--- src/rtl/fwft_fifo_packer_pkg.sv ---
`default_nettype none
// ============================================================================
//  Module      : fwft_fifo_packer_pkg
//  Description : Shared constants and the clog2 helper used by the FWFT
//                FIFO stream blocks.
//  Revision    : 1.0 - initial release
// ============================================================================
package fwft_fifo_packer_pkg;

    // Default stream geometry: one 32-bit FIFO word, four words per beat.
    localparam int unsigned c_def_dwidth = 32;
    localparam int unsigned c_def_ratio  = 4;

    // Ceiling log2; returns the number of bits needed to index 'value' items.
    function automatic int unsigned clog2(input int unsigned value);
        int unsigned r;
        r = 0;
        for (int i = 0; i < 32; i++) begin
            if ((64'd1 << i) < 64'(value)) begin
                r = i + 1;
            end
        end
        return r;
    endfunction

endpackage
`default_nettype wire

--- src/rtl/fwft_fifo_packer.sv ---
`default_nettype none
// ============================================================================
//  Module      : fwft_fifo_packer
//  Description : Drains a first-word-fall-through FIFO and packs RATIO
//                consecutive DWIDTH-bit words into one wide valid/ready beat.
//                A flush pulse emits a partial beat with its word count.
//  Revision    : 1.0 - initial release
// ============================================================================
module fwft_fifo_packer
    import fwft_fifo_packer_pkg::*;
#(
    parameter  int DWIDTH = c_def_dwidth,
    parameter  int RATIO  = c_def_ratio,
    localparam int CW     = clog2(RATIO + 1)
) (
    input  logic                     clk,
    input  logic                     rst,
    input  logic [DWIDTH-1:0]        fifo_dout,
    input  logic                     fifo_empty,
    output logic                     fifo_read,
    input  logic                     flush,
    output logic [DWIDTH*RATIO-1:0]  out_data,
    output logic [CW-1:0]            out_count,
    output logic                     out_valid,
    input  logic                     out_ready
);

    localparam int            c_aw   = DWIDTH * RATIO;
    localparam logic [CW-1:0] c_full = CW'(RATIO);

    logic [c_aw-1:0] acc_q, acc_d;
    logic [CW-1:0]   cnt_q, cnt_d;
    logic            flush_pend_q, flush_pend_d;
    logic [c_aw-1:0] out_data_q, out_data_d;
    logic [CW-1:0]   out_count_q, out_count_d;
    logic            out_valid_q, out_valid_d;

    logic            w_xfer;
    logic            w_pop;
    logic [CW-1:0]   w_slot;

    // A beat moves to the output register when the accumulator is full, or
    // holds a partial word under a pending flush, and the output slot is free
    // or being drained this cycle.
    assign w_xfer = ((cnt_q == c_full) | (flush_pend_q & (cnt_q != '0)))
                  & (~out_valid_q | out_ready);

    // Pop whenever there is room, including the slot freed by a same-cycle
    // transfer; pops pause while a flush is waiting to drain.
    assign w_pop  = ~rst & ~fifo_empty & ~flush_pend_q
                  & ((cnt_q < c_full) | w_xfer);

    assign fifo_read = w_pop;
    assign out_data  = out_data_q;
    assign out_count = out_count_q;
    assign out_valid = out_valid_q;

    // Accumulator next state: clear on transfer, then write any popped word
    // into the next free slot (slot 0 of the fresh accumulator on transfer).
    always_comb begin
        acc_d  = acc_q;
        cnt_d  = cnt_q;
        w_slot = w_xfer ? '0 : cnt_q;
        if (w_xfer) begin
            acc_d = '0;
            cnt_d = '0;
        end
        if (w_pop) begin
            for (int i = 0; i < RATIO; i++) begin
                if (w_slot == CW'(i)) begin
                    acc_d[i*DWIDTH +: DWIDTH] = fifo_dout;
                end
            end
            cnt_d = w_slot + CW'(1);
        end
    end

    // Flush tracking and output register next state.
    always_comb begin
        flush_pend_d = flush_pend_q;
        out_data_d   = out_data_q;
        out_count_d  = out_count_q;
        out_valid_d  = out_valid_q;

        // A repeated flush while one is pending is absorbed; an empty
        // accumulator retires the flush without producing an empty beat.
        if (flush & ~flush_pend_q) begin
            flush_pend_d = 1'b1;
        end else if (w_xfer | (flush_pend_q & (cnt_q == '0))) begin
            flush_pend_d = 1'b0;
        end

        if (w_xfer) begin
            out_data_d  = acc_q;
            out_count_d = cnt_q;
            out_valid_d = 1'b1;
        end else if (out_valid_q & out_ready) begin
            out_valid_d = 1'b0;
        end
    end

    // State registers with synchronous reset discarding all buffered data.
    always_ff @(posedge clk) begin
        if (rst) begin
            acc_q        <= '0;
            cnt_q        <= '0;
            flush_pend_q <= 1'b0;
            out_data_q   <= '0;
            out_count_q  <= '0;
            out_valid_q  <= 1'b0;
        end else begin
            acc_q        <= acc_d;
            cnt_q        <= cnt_d;
            flush_pend_q <= flush_pend_d;
            out_data_q   <= out_data_d;
            out_count_q  <= out_count_d;
            out_valid_q  <= out_valid_d;
        end
    end

endmodule
`default_nettype wire

--- config.mk ---
export PLATFORM = ihp-sg13g2
export DESIGN_NAME = fwft_fifo_packer
export DESIGN_NICKNAME = d
export VERILOG_FILES = /design/src/rtl/fwft_fifo_packer_pkg.sv /design/src/rtl/fwft_fifo_packer.sv
export SDC_FILE = /design/constraint.sdc
export NUM_CORES = 1
export LEC_CHECK = 0
export BUFFER_PORTS_ARGS = -buffer_cell sg13g2_buf_2
export CELL_PAD_IN_SITES_DETAIL_PLACEMENT = 1
export CELL_PAD_IN_SITES_GLOBAL_PLACEMENT = 2
export CORE_ASPECT_RATIO = 0.5
export CORE_MARGIN = 24
export CORE_UTILIZATION = 30
export DETAILED_ROUTE_END_ITERATION = 7
export HOLD_SLACK_MARGIN = 0.08
export PLACE_DENSITY = 0.71
export RECOVER_POWER = 50
export SLEW_MARGIN = 20
export SYNTH_ARGS = -nofsm -noshare
export SYNTH_HDL_FRONTEND = slang
export SYNTH_SLANG_ARGS = --single-unit
--- constraint.sdc ---
create_clock -name clk -period 1.4 [get_ports clk]
set_input_delay 0.21 -clock clk [delete_from_list [all_inputs] [get_ports clk]]
set_output_delay 0.21 -clock clk [all_outputs]
set_load 0.005 [all_outputs]
==> results of run 1 <==
worst max-delay path, cell delays in order, from the launching register on:
cell,delay (ns)
dfrbpq_1,0.26
nor4_2,0.22
buf_1,0.15
and2_1,0.19
buf_2,0.16
nand2_1,0.11
a21oi_1,0.13
power by group through the flow:
stage               logic, mW  registers [mW]  clock network (mW)
CTS                     0.817            10.4                7.69
detailed placement      0.813            10.5                   0
global route            0.915            10.4                7.95
global placement        0.812            10.5                   0
floorplan               0.514            10.5                   0
finish                  0.823            10.4                7.58
kinds of logic (layout without fill, tap and decap cells):
| group | after synthesis | after routing | synth area share, % |
|---|---|---|---|
| buffers and inverters | 186 | 508 | 8.95 |
| multiplexers | 2 | 2 | 0.158 |
| AO/OA/AOI/OAI | 465 | 465 | 19.1 |
| flip-flops | 264 | 264 | 56.2 |
| XOR/XNOR | 1 | 1 | 0.0631 |
| other | 1 | 264 | 0.0315 |
| AND/OR/NAND/NOR | 409 | 409 | 15.5 |
layout make-up:
type | instances | area, um^2 | share of cell area (%)
Timing Repair Buffer | 424 | 3910 | 13.4
Tie cell | 264 | 1920 | 6.56
Inverter | 35 | 191 | 0.652
Sequential cell | 264 | 12900 | 44.3
Clock buffer | 49 | 2220 | 7.61
Multi-Input combinational cell | 877 | 8030 | 27.5
what timing repair did:
item / in CTS / in global routing
pin swaps: 0 / 2
setup buffers: 1 / 2
endpoints found under the setup margin: 1 / 21
gates resized for setup: 0 / 5
state kept, by name, indices dropped and copies added (netlist names):
signal	count
acc_q	128
out_data	128
cnt_q	3
out_count	3
flush_pend_q	1
out_valid	1
layer usage:
metal   global-route usage [%]  routed length (um)
Metal2                    17.6               32900
Metal5                       0                   0
Metal4                       0                 554
Metal3                    12.4               28100
path summary, 6_finish.rpt:
| check | slack, ns | from | cells past startpoint | end |
|---|---|---|---|---|
| worst max-delay path | 0.05 | cnt_q[2] | 6 | acc_q[60] |
| worst min-delay path | 0.17 | fifo_dout[24] | 3 | acc_q[88] |
| worst min register to register | 0.30 | acc_q[41] | 2 | out_data[41] |
| worst max register to register | 0.05 | cnt_q[2] | 6 | acc_q[60] |
layout by cell type (no fill, tap or decap):
cell type	instances
nand3b_1	3
a21oi_1	200
or2_1	1
and2_2	1
nor4_2	1
and2_1	34
nand2_1	100
inv_1	35
nor2b_1	3
buf_8	35
nor2_2	1
nor2_1	3
o21ai_1	229
buf_16	49
buf_1	281
xor2_1	1
dfrbpq_1	264
nor3_2	1
nor3_1	66
buf_2	96
tiehi	264
a221oi_1	32
a22oi_1	1
a21oi_2	1
and3_2	2
buf_4	12
mux2_2	2
nand2b_1	65
a21o_1	2
nand3_1	128
==> out/results.txt, run 1 <==
die height = 244 um
critical path type = reg -> reg
dpl cells = 1861
switching portion of total power = 16.4%
CTS Buffer Depth = 3
total die area = 107000 um^2
Clk pwr share = 40.3%
total wire length = 61600 um
FF+latch count, synth = 264
Chip Width = 440 um
Syn Inst Count = 1328
clock slew at the register clock pins of the worst setup and hold paths = 0.03 ns
critical path required time = 1.53 ns
H-Tree Depth = 3
Max Freq = 741 MHz
synth top area cells = dfrbpq_1, o21ai_1, a21oi_1
NetSw = 3.09 mW
Startpoint Class = flip-flop
post-synth top area cell = dfrbpq_1
synthesized cell area = 23000 um^2
Period minus WS final = 1.35 ns
Worst Tran Pin Value = 0.216 ns
hpwl dp = 48500 um
setup TNS = 0 ns
Slew Limit Fails = 0
post-placement setup slack = 0.0615 ns
antenna violations before repair = 0
Syn-to-layout area delta = 26.8%
Total Power = 18.8 mW
fin crit share = 96.4%
nets = 1945
top-count cell post-synth = dfrbpq_1
routed vias/inst = 5.57
placed cell area = 27200 um^2
Commonest cells post-synth = dfrbpq_1, o21ai_1, a21oi_1, nand3_1, nand2_1
top_reg_cell synth = dfrbpq_1
Hold Fails Final Rpt = 0
clock root cell = buf_16
leakage = 2880 nW
DR WL/cell = 32.2 um
Syn Area/Cell = 17.3 um^2
Antenna Nets Post-Route = 0
n_taps = 0
clock sinks = 264
Vias = 10700
CP arrival = 1.48 ns
Seq pwr share = 55.3%
Synth warnings = 1
synth unique cells = 28
crit path capture type = flip-flop
CP Max Fanout = 8
Post-CTS Hold Buffers = 0
number of core rows = 51
RePlAce Congestion = 0.478
Max VDD drop = 0.0118 V
Filler cells = 5338
CTS tree = built
CTS buffer count = 42
Hold WC Path Type = in -> reg
worst skew pair latency = 0.27 ns
Internal Pwr Total = 15.7 mW
Logic pwr share = 4.4%
initial core utilization = 30.5%
share of cells above drive strength 1 = 10.5%
# setup viols final = 0
final instance area = 29200 um^2
global-route wire length before repair = 90100 um
max-capacitance violation count = 0
IO buf count = 169
largest net degree at the start of global routing = 9
max-fanout violation count = 0
Final WS setup = 0.0508 ns
Total GRT Usage = 7.35%
vias in the first global route = 11800
sequential area share after synthesis = 56.2%
post-synth top area share = 56.2%
Core Area = 75500 um^2
DRC viols = 0
Iteration-0 DRC Markers = 431
outcome = completed
n_diodes = 0
Final Skew = 0.00732 ns
Non-Filler Instances = 1913
drt pass-1 iters = 4
PwrDens = 644 nW/um^2
I/O pin total = 170
Hold Slack = 0.169 ns
Slew HR = 91.4%
Core Util, Final = 38.7%
global route total overflow = 0
No activity file was read; power rests on OpenSTA's default activity.
==> run 2: changes to the inputs <==
--- a/config.mk
+++ b/config.mk
@@ -15,6 +15,7 @@
 export HOLD_SLACK_MARGIN = 0.08
 export PLACE_DENSITY = 0.71
 export RECOVER_POWER = 50
+export SETUP_SLACK_MARGIN = 0.5
 export SLEW_MARGIN = 20
 export SYNTH_ARGS = -nofsm -noshare
 export SYNTH_HDL_FRONTEND = slang
==> run 2 against run 1 <==
  * Global-route usage increased by 0.29 points
  * Sequential cell count unchanged
  * Wire length increased by 4.3%
  * Utilization increased by 3.5 points
  * Fmax increased by 5.4%
  * Clock skew about the same
  * Die area unchanged
  * Via count increased by 4.4%
  * Combinational power increased by 32%
  * First-iteration DRC count increased by 30%
  * Sequential share of layout area decreased by 3.6 points
  * Total power increased by 1.6%
  * Critical endpoint is now acc_q[62]
  * Largest power group unchanged
==> out/results.txt, run 2 (synthesis results as in run 1) <==
routed vias/inst = 5.62 (+0.90%)
total wire length = 64200 um (+4.3%)
Total GRT Usage = 7.65% (+0.29 points)
setup TNS = 0 ns (unchanged)
n_diodes = 0 (unchanged)
placed cell area = 27200 um^2 (+0.15%)
Iteration-0 DRC Markers = 561 (+30%)
outcome = completed
crit path capture type = flip-flop
initial core utilization = 30.5% (unchanged)
worst setup path endpoint = acc_q[62]
CTS buffer count = 42 (unchanged)
RePlAce Congestion = 0.479 (+0.36%)
Core Util, Final = 42.1% (+3.5 points)
RSZ-0062 raised after global routing = true
CP Max Fanout = 8 (unchanged)
dpl cells = 1867 (+0.32%)
Hold WC Path Type = in -> reg
Vias = 11100 (+4.4%)
Worst path depth = 8 (+2)
post-placement setup slack = -0.0319 ns (-0.0934 ns)
final instance area = 31800 um^2 (+8.9%)
antenna violations before repair = 0 (unchanged)
R2R Setup Slk = 0.12 ns (+0.07 ns)
global-route wire length before repair = 93200 um (+3.4%)
global route total overflow = 0 (unchanged)
Worst Setup SP = flush_pend_q
H-Tree Depth = 3 (unchanged)
fin crit share = 91.4% (-5.0 points)
Final Skew = 0.00740 ns (+0.0000733 ns)
I/O pin total = 170 (unchanged)
register area = 12900 um^2 (about the same)
critical path type = reg -> reg
Largest stage delay, worst path = 0.22 ns (-0.04 ns)
Startpoint Class = flip-flop
CP most frequent cell = buf_1
Post-CTS Hold Buffers = 0 (unchanged)
Filler cells = 5200 (-2.6%)
largest net degree at the start of global routing = 9 (unchanged)
Slew HR = 92.7% (+1.3 points)
worst skew pair latency = 0.28 ns (about the same)
Syn-to-layout area delta = 38.2%
DR WL/cell = 32.5 um (+0.82%)
number of core rows = 51 (unchanged)
clock slew at the register clock pins of the worst setup and hold paths = 0.03 ns (about the same)
nets = 2011 (+3.4%)
Hold Fails Final Rpt = 0 (unchanged)
Multi-input gate area = 8130 um^2 (+1.3%)
# setup viols final = 0 (unchanged)
PwrDens = 601 nW/um^2 (-6.7%)
crit-path cells = buf_1, inv_1, mux2_1, buf_16, buf_1, buf_1, o21ai_1, a21oi_1
most frequent cells in the layout = buf_1, tiehi, dfrbpq_1
Core Area = 75500 um^2 (unchanged)
CTS tree = built
worst flop-to-flop path startpoint = flush_pend_q
Slew Limit Fails = 0 (unchanged)
Period minus WS final = 1.28 ns (-0.0693 ns)
Slowest cell on crit path = dfrbpq_2
Non-Filler Instances = 1979 (+3.5%)
DRC viols = 0 (unchanged)
die height = 244 um (unchanged)
Worst Tran Pin Value = 0.184 ns (-0.0326 ns)
critical path required time = 1.54 ns (about the same)
Chip Width = 440 um (unchanged)
vias in the first global route = 12100 (+2.5%)
clock sinks = 264 (unchanged)
n_taps = 0 (unchanged)
Final WS setup = 0.120 ns (+0.0693 ns)
Max Freq = 781 MHz (+5.4%)
clock root cell = buf_16
FF-to-FF End = acc_q[62]
leakage = 2780 nW (-3.4%)
Total Power = 19.1 mW (+1.6%)
CP delay by family, top = buffers and inverters
Max VDD drop = 0.0261 V (+120%)
IO buf count = 169 (unchanged)
share of cells above drive strength 1 = 15.0% (+4.4 points)
commonest non-fill, non-tap cell in the layout = buf_1
hpwl dp = 48600 um (+0.20%)
R2R cell count = 8 (+2)
max-capacitance violation count = 0 (unchanged)
Antenna Nets Post-Route = 0 (unchanged)
CP arrival = 1.42 ns (-0.06 ns)
max-fanout violation count = 0 (unchanged)
drt pass-1 iters = 4 (unchanged)
total die area = 107000 um^2 (unchanged)
Buf/Inv on CP = 5 (+3)
Hold Slack = 0.171 ns (+0.00209 ns)
CTS Buffer Depth = 3 (unchanged)
[run 2: per-layer routing]
layer,routed length [um],track usage (%),up-vias
Metal1,-,-,5918
Metal2,35100,18.9,5086
Metal3,28400,12.4,123
Metal4,643,0.0439,0
Metal5,0,0,-
[run 2: worst reg2reg max path, stage by stage (launching register included)]
cell and delay [ns]:
dfrbpq_2 0.22, buf_1 0.11, inv_1 0.07, mux2_1 0.22, buf_16 0.13, buf_1 0.11, buf_1 0.11, o21ai_1 0.10
a21oi_1 0.09
[run 2: how the worst min path moves through the flow]
stage,cells after the start,from,slack [ns],end
6_report,3,fifo_dout[28],0.17,acc_q[124]
5_1_grt,3,fifo_dout[28],0.14,acc_q[124]
4_1_cts,3,fifo_dout[30],0.12,acc_q[126]
3_5_place_dp,2,acc_q[65],0.29,acc_q[65]
3_3_place_gp,2,acc_q[111],0.29,acc_q[111]
2_1_floorplan,2,acc_q[122],0.28,out_data[122]
[run 2: cell type report]
cell class              instances  share of cell area, %
tie cells                     264                   6.02
multi-input cells             877                   25.6
clock buffers                  49                   6.99
inverters                      35                  0.599
flip-flops and latches        264                   40.7
repair buffers                490                   20.1
[run 2: repair_timing]
action,CTS,global route
setup buffers,38,25
resized for setup,188,93
hold endpoints to repair,0,0
pin swaps,121,84
setup endpoints to repair,265,265
[run 2: report_power, final]
group	switching [mW]	internal, mW
Clock	2.53	5.09
Sequential	0.0534	10.4
Combinational	0.602	0.491
Total	3.19	15.9
==> run 3: changes to the inputs <==
--- a/config.mk
+++ b/config.mk
@@ -9,7 +9,7 @@
 export CELL_PAD_IN_SITES_DETAIL_PLACEMENT = 1
 export CELL_PAD_IN_SITES_GLOBAL_PLACEMENT = 2
 export CORE_ASPECT_RATIO = 0.5
-export CORE_MARGIN = 24
+export CORE_MARGIN = 20
 export CORE_UTILIZATION = 30
 export DETAILED_ROUTE_END_ITERATION = 7
 export HOLD_SLACK_MARGIN = 0.08
==> run 3 against run 2 <==
  * Fmax fell by 2.6%
  * Critical endpoint is now out_data[42]
  * Combinational power rose by 15%
  * Largest power group unchanged
  * Register-to-register slack got worse by 0.03 ns
  * Via count rose by 1.7%
==> out/results.txt, run 3 (synthesis results as in run 1) <==
outcome = completed
Vias = 11300 (+1.7%)
Startpoint Class = flip-flop
crit path capture type = flip-flop
IO buf count = 169 (unchanged)
clock slew at the register clock pins of the worst setup and hold paths = 0.03 ns (about the same)
fin crit share = 93.8% (+2.4 points)
Total GRT Usage = 7.93% (+0.28 points)
Core Area = 75400 um^2 (-0.12%)
worst flop-to-flop path startpoint = cnt_q[0]
Clk pwr share = 39.4% (-0.4 points)
CTS buffer count = 42 (unchanged)
Logic pwr share = 6.5% (+0.8 points)
DR WL/cell = 32.4 um (about the same)
CP arrival = 1.46 ns (+0.04 ns)
max-capacitance violation count = 0 (unchanged)
setup TNS = 0 ns (unchanged)
clock sinks = 264 (unchanged)
CP Max Fanout = 8 (unchanged)
n_taps = 0 (unchanged)
Slew HR = 90.7% (-1.9 points)
global route total overflow = 0 (unchanged)
vias in the first global route = 12100 (-0.091%)
leakage = 2710 nW (-2.6%)
NetSw = 3.20 mW (+0.42%)
Post-CTS Hold Buffers = 0 (unchanged)
Chip Width = 432 um (-1.8%)
I/O pin total = 170 (unchanged)
switching portion of total power = 16.6% (-0.041 points)
share of cells above drive strength 1 = 18.1% (+3.2 points)
Syn-to-layout area delta = 46.2%
H-Tree Depth = 3 (unchanged)
global-route wire length before repair = 92200 um (-1.0%)
initial core utilization = 30.5% (+0.037 points)
clock root cell = buf_16
max-fanout violation count = 0 (unchanged)
critical path required time = 1.54 ns (about the same)
Worst Tran Pin Value = 0.232 ns (+0.0484 ns)
total wire length = 65100 um (+1.4%)
Period minus WS final = 1.31 ns (+0.0338 ns)
Hold Slack = 0.163 ns (-0.00796 ns)
hold endpoint = acc_q[87]
Internal Pwr Total = 16.1 mW (+0.72%)
CTS Buffer Depth = 3 (unchanged)
drt pass-1 iters = 5 (+1)
total die area = 102000 um^2 (-5.0%)
Antenna Nets Post-Route = 0 (unchanged)
RePlAce Congestion = 0.467 (-2.5%)
die height = 236 um (-3.3%)
Hold WC Path Type = in -> reg
post-placement setup slack = 0.0490 ns (+0.0809 ns)
Max VDD drop = 0.0184 V (-30%)
worst skew pair latency = 0.28 ns (about the same)
min-delay src = fifo_dout[23]
PwrDens = 572 nW/um^2 (-4.9%)
Total Power = 19.3 mW (+0.67%)
most frequent cells in the layout = buf_1, tiehi, dfrbpq_1
routed vias/inst = 5.64 (+0.24%)
Hold Fails Final Rpt = 0 (unchanged)
critical path type = reg -> reg
Min-Delay Path Depth = 3 (unchanged)
Slew Limit Fails = 0 (unchanged)
RSZ-0062 raised after global routing = true
Final WS setup = 0.0863 ns (-0.0338 ns)
number of core rows = 51 (unchanged)
n_diodes = 0 (unchanged)
hpwl dp = 47300 um (-2.7%)
nets = 2039 (+1.4%)
# setup viols final = 0 (unchanged)
antenna violations before repair = 0 (unchanged)
DRC viols = 0 (unchanged)
Iteration-0 DRC Markers = 488 (-13%)
Seq pwr share = 54.1% (-0.3 points)
CTS tree = built
Filler cells = 5053 (-2.8%)
Max Freq = 761 MHz (-2.6%)
R2R Setup Slk = 0.09 ns (-0.03 ns)
R2R cell count = 7 (-1)
FF-to-FF End = out_data[42]
largest net degree at the start of global routing = 9 (unchanged)
commonest non-fill, non-tap cell in the layout = buf_1
Final Skew = 0.00939 ns (+0.00200 ns)
run 3: power by group through the flow:
stage	registers, mW	clock network, mW	logic, mW
6_report	10.4	7.60	1.25
5_1_grt	10.4	7.94	1.34
4_1_cts	10.4	7.65	1.08
3_5_place_dp	10.5	0	0.785
3_3_place_gp	10.5	0	0.786
2_1_floorplan	10.5	0	0.562
run 3: final cells by class:
cell class	instances	area [um^2]	share of cell area, %
Sequential cell	264	12900	38.4
Clock buffer	49	2220	6.60
Inverter	35	191	0.566
Tie cell	264	1920	5.69
Multi-Input combinational cell	877	8340	24.8
Timing Repair Buffer	518	8060	23.9
run 3: how the worst max path moves through the flow:
stage,cells past startpoint,start,slack (ns),endpoint
finish,7,cnt_q[0],0.09,out_data[42]
floorplan,9,cnt_q[0],0.27,acc_q[105]
CTS,6,out_valid,0.14,fifo_read
global placement,7,flush_pend_q,0.05,out_data[32]
detailed placement,8,rst,0.05,acc_q[45]
global route,7,cnt_q[0],0.007,out_data[42]
run 3: metal layers:
| layer | track usage [%] | routed length, um | up-vias |
|---|---|---|---|
| Metal1 | - | - | 5967 |
| Metal2 | 19.1 | 35700 | 5209 |
| Metal3 | 13.2 | 28300 | 134 |
| Metal4 | 0.0333 | 1070 | 2 |
| Metal5 | 0 | 1 | - |
run 3: through the flow:
step	area, um^2	utilization (%)	cells
finish	33700	44.6	2007
global route	33700	44.6	2007
CTS	32300	42.8	1965
detailed placement	26900	35.6	1854
global placement	26900	35.6	1854
floorplan	25400	-	1591
run 3: critical path: stages, from the launching register on:
cell      delay, ns
dfrbpq_2       0.20
or2_1          0.15
mux2_1         0.25
buf_16         0.14
buf_16         0.08
buf_1          0.16
o21ai_1        0.11
a21oi_1        0.08
run 3: what timing repair did:
action | 4_1_cts | 5_1_grt
pin swaps | 224 | 141
gates cloned | 0 | 0
setup buffers | 62 | 42
endpoints found under the hold margin | 0 | 0
setup endpoints to repair | 265 | 266
resized for setup | 321 | 147
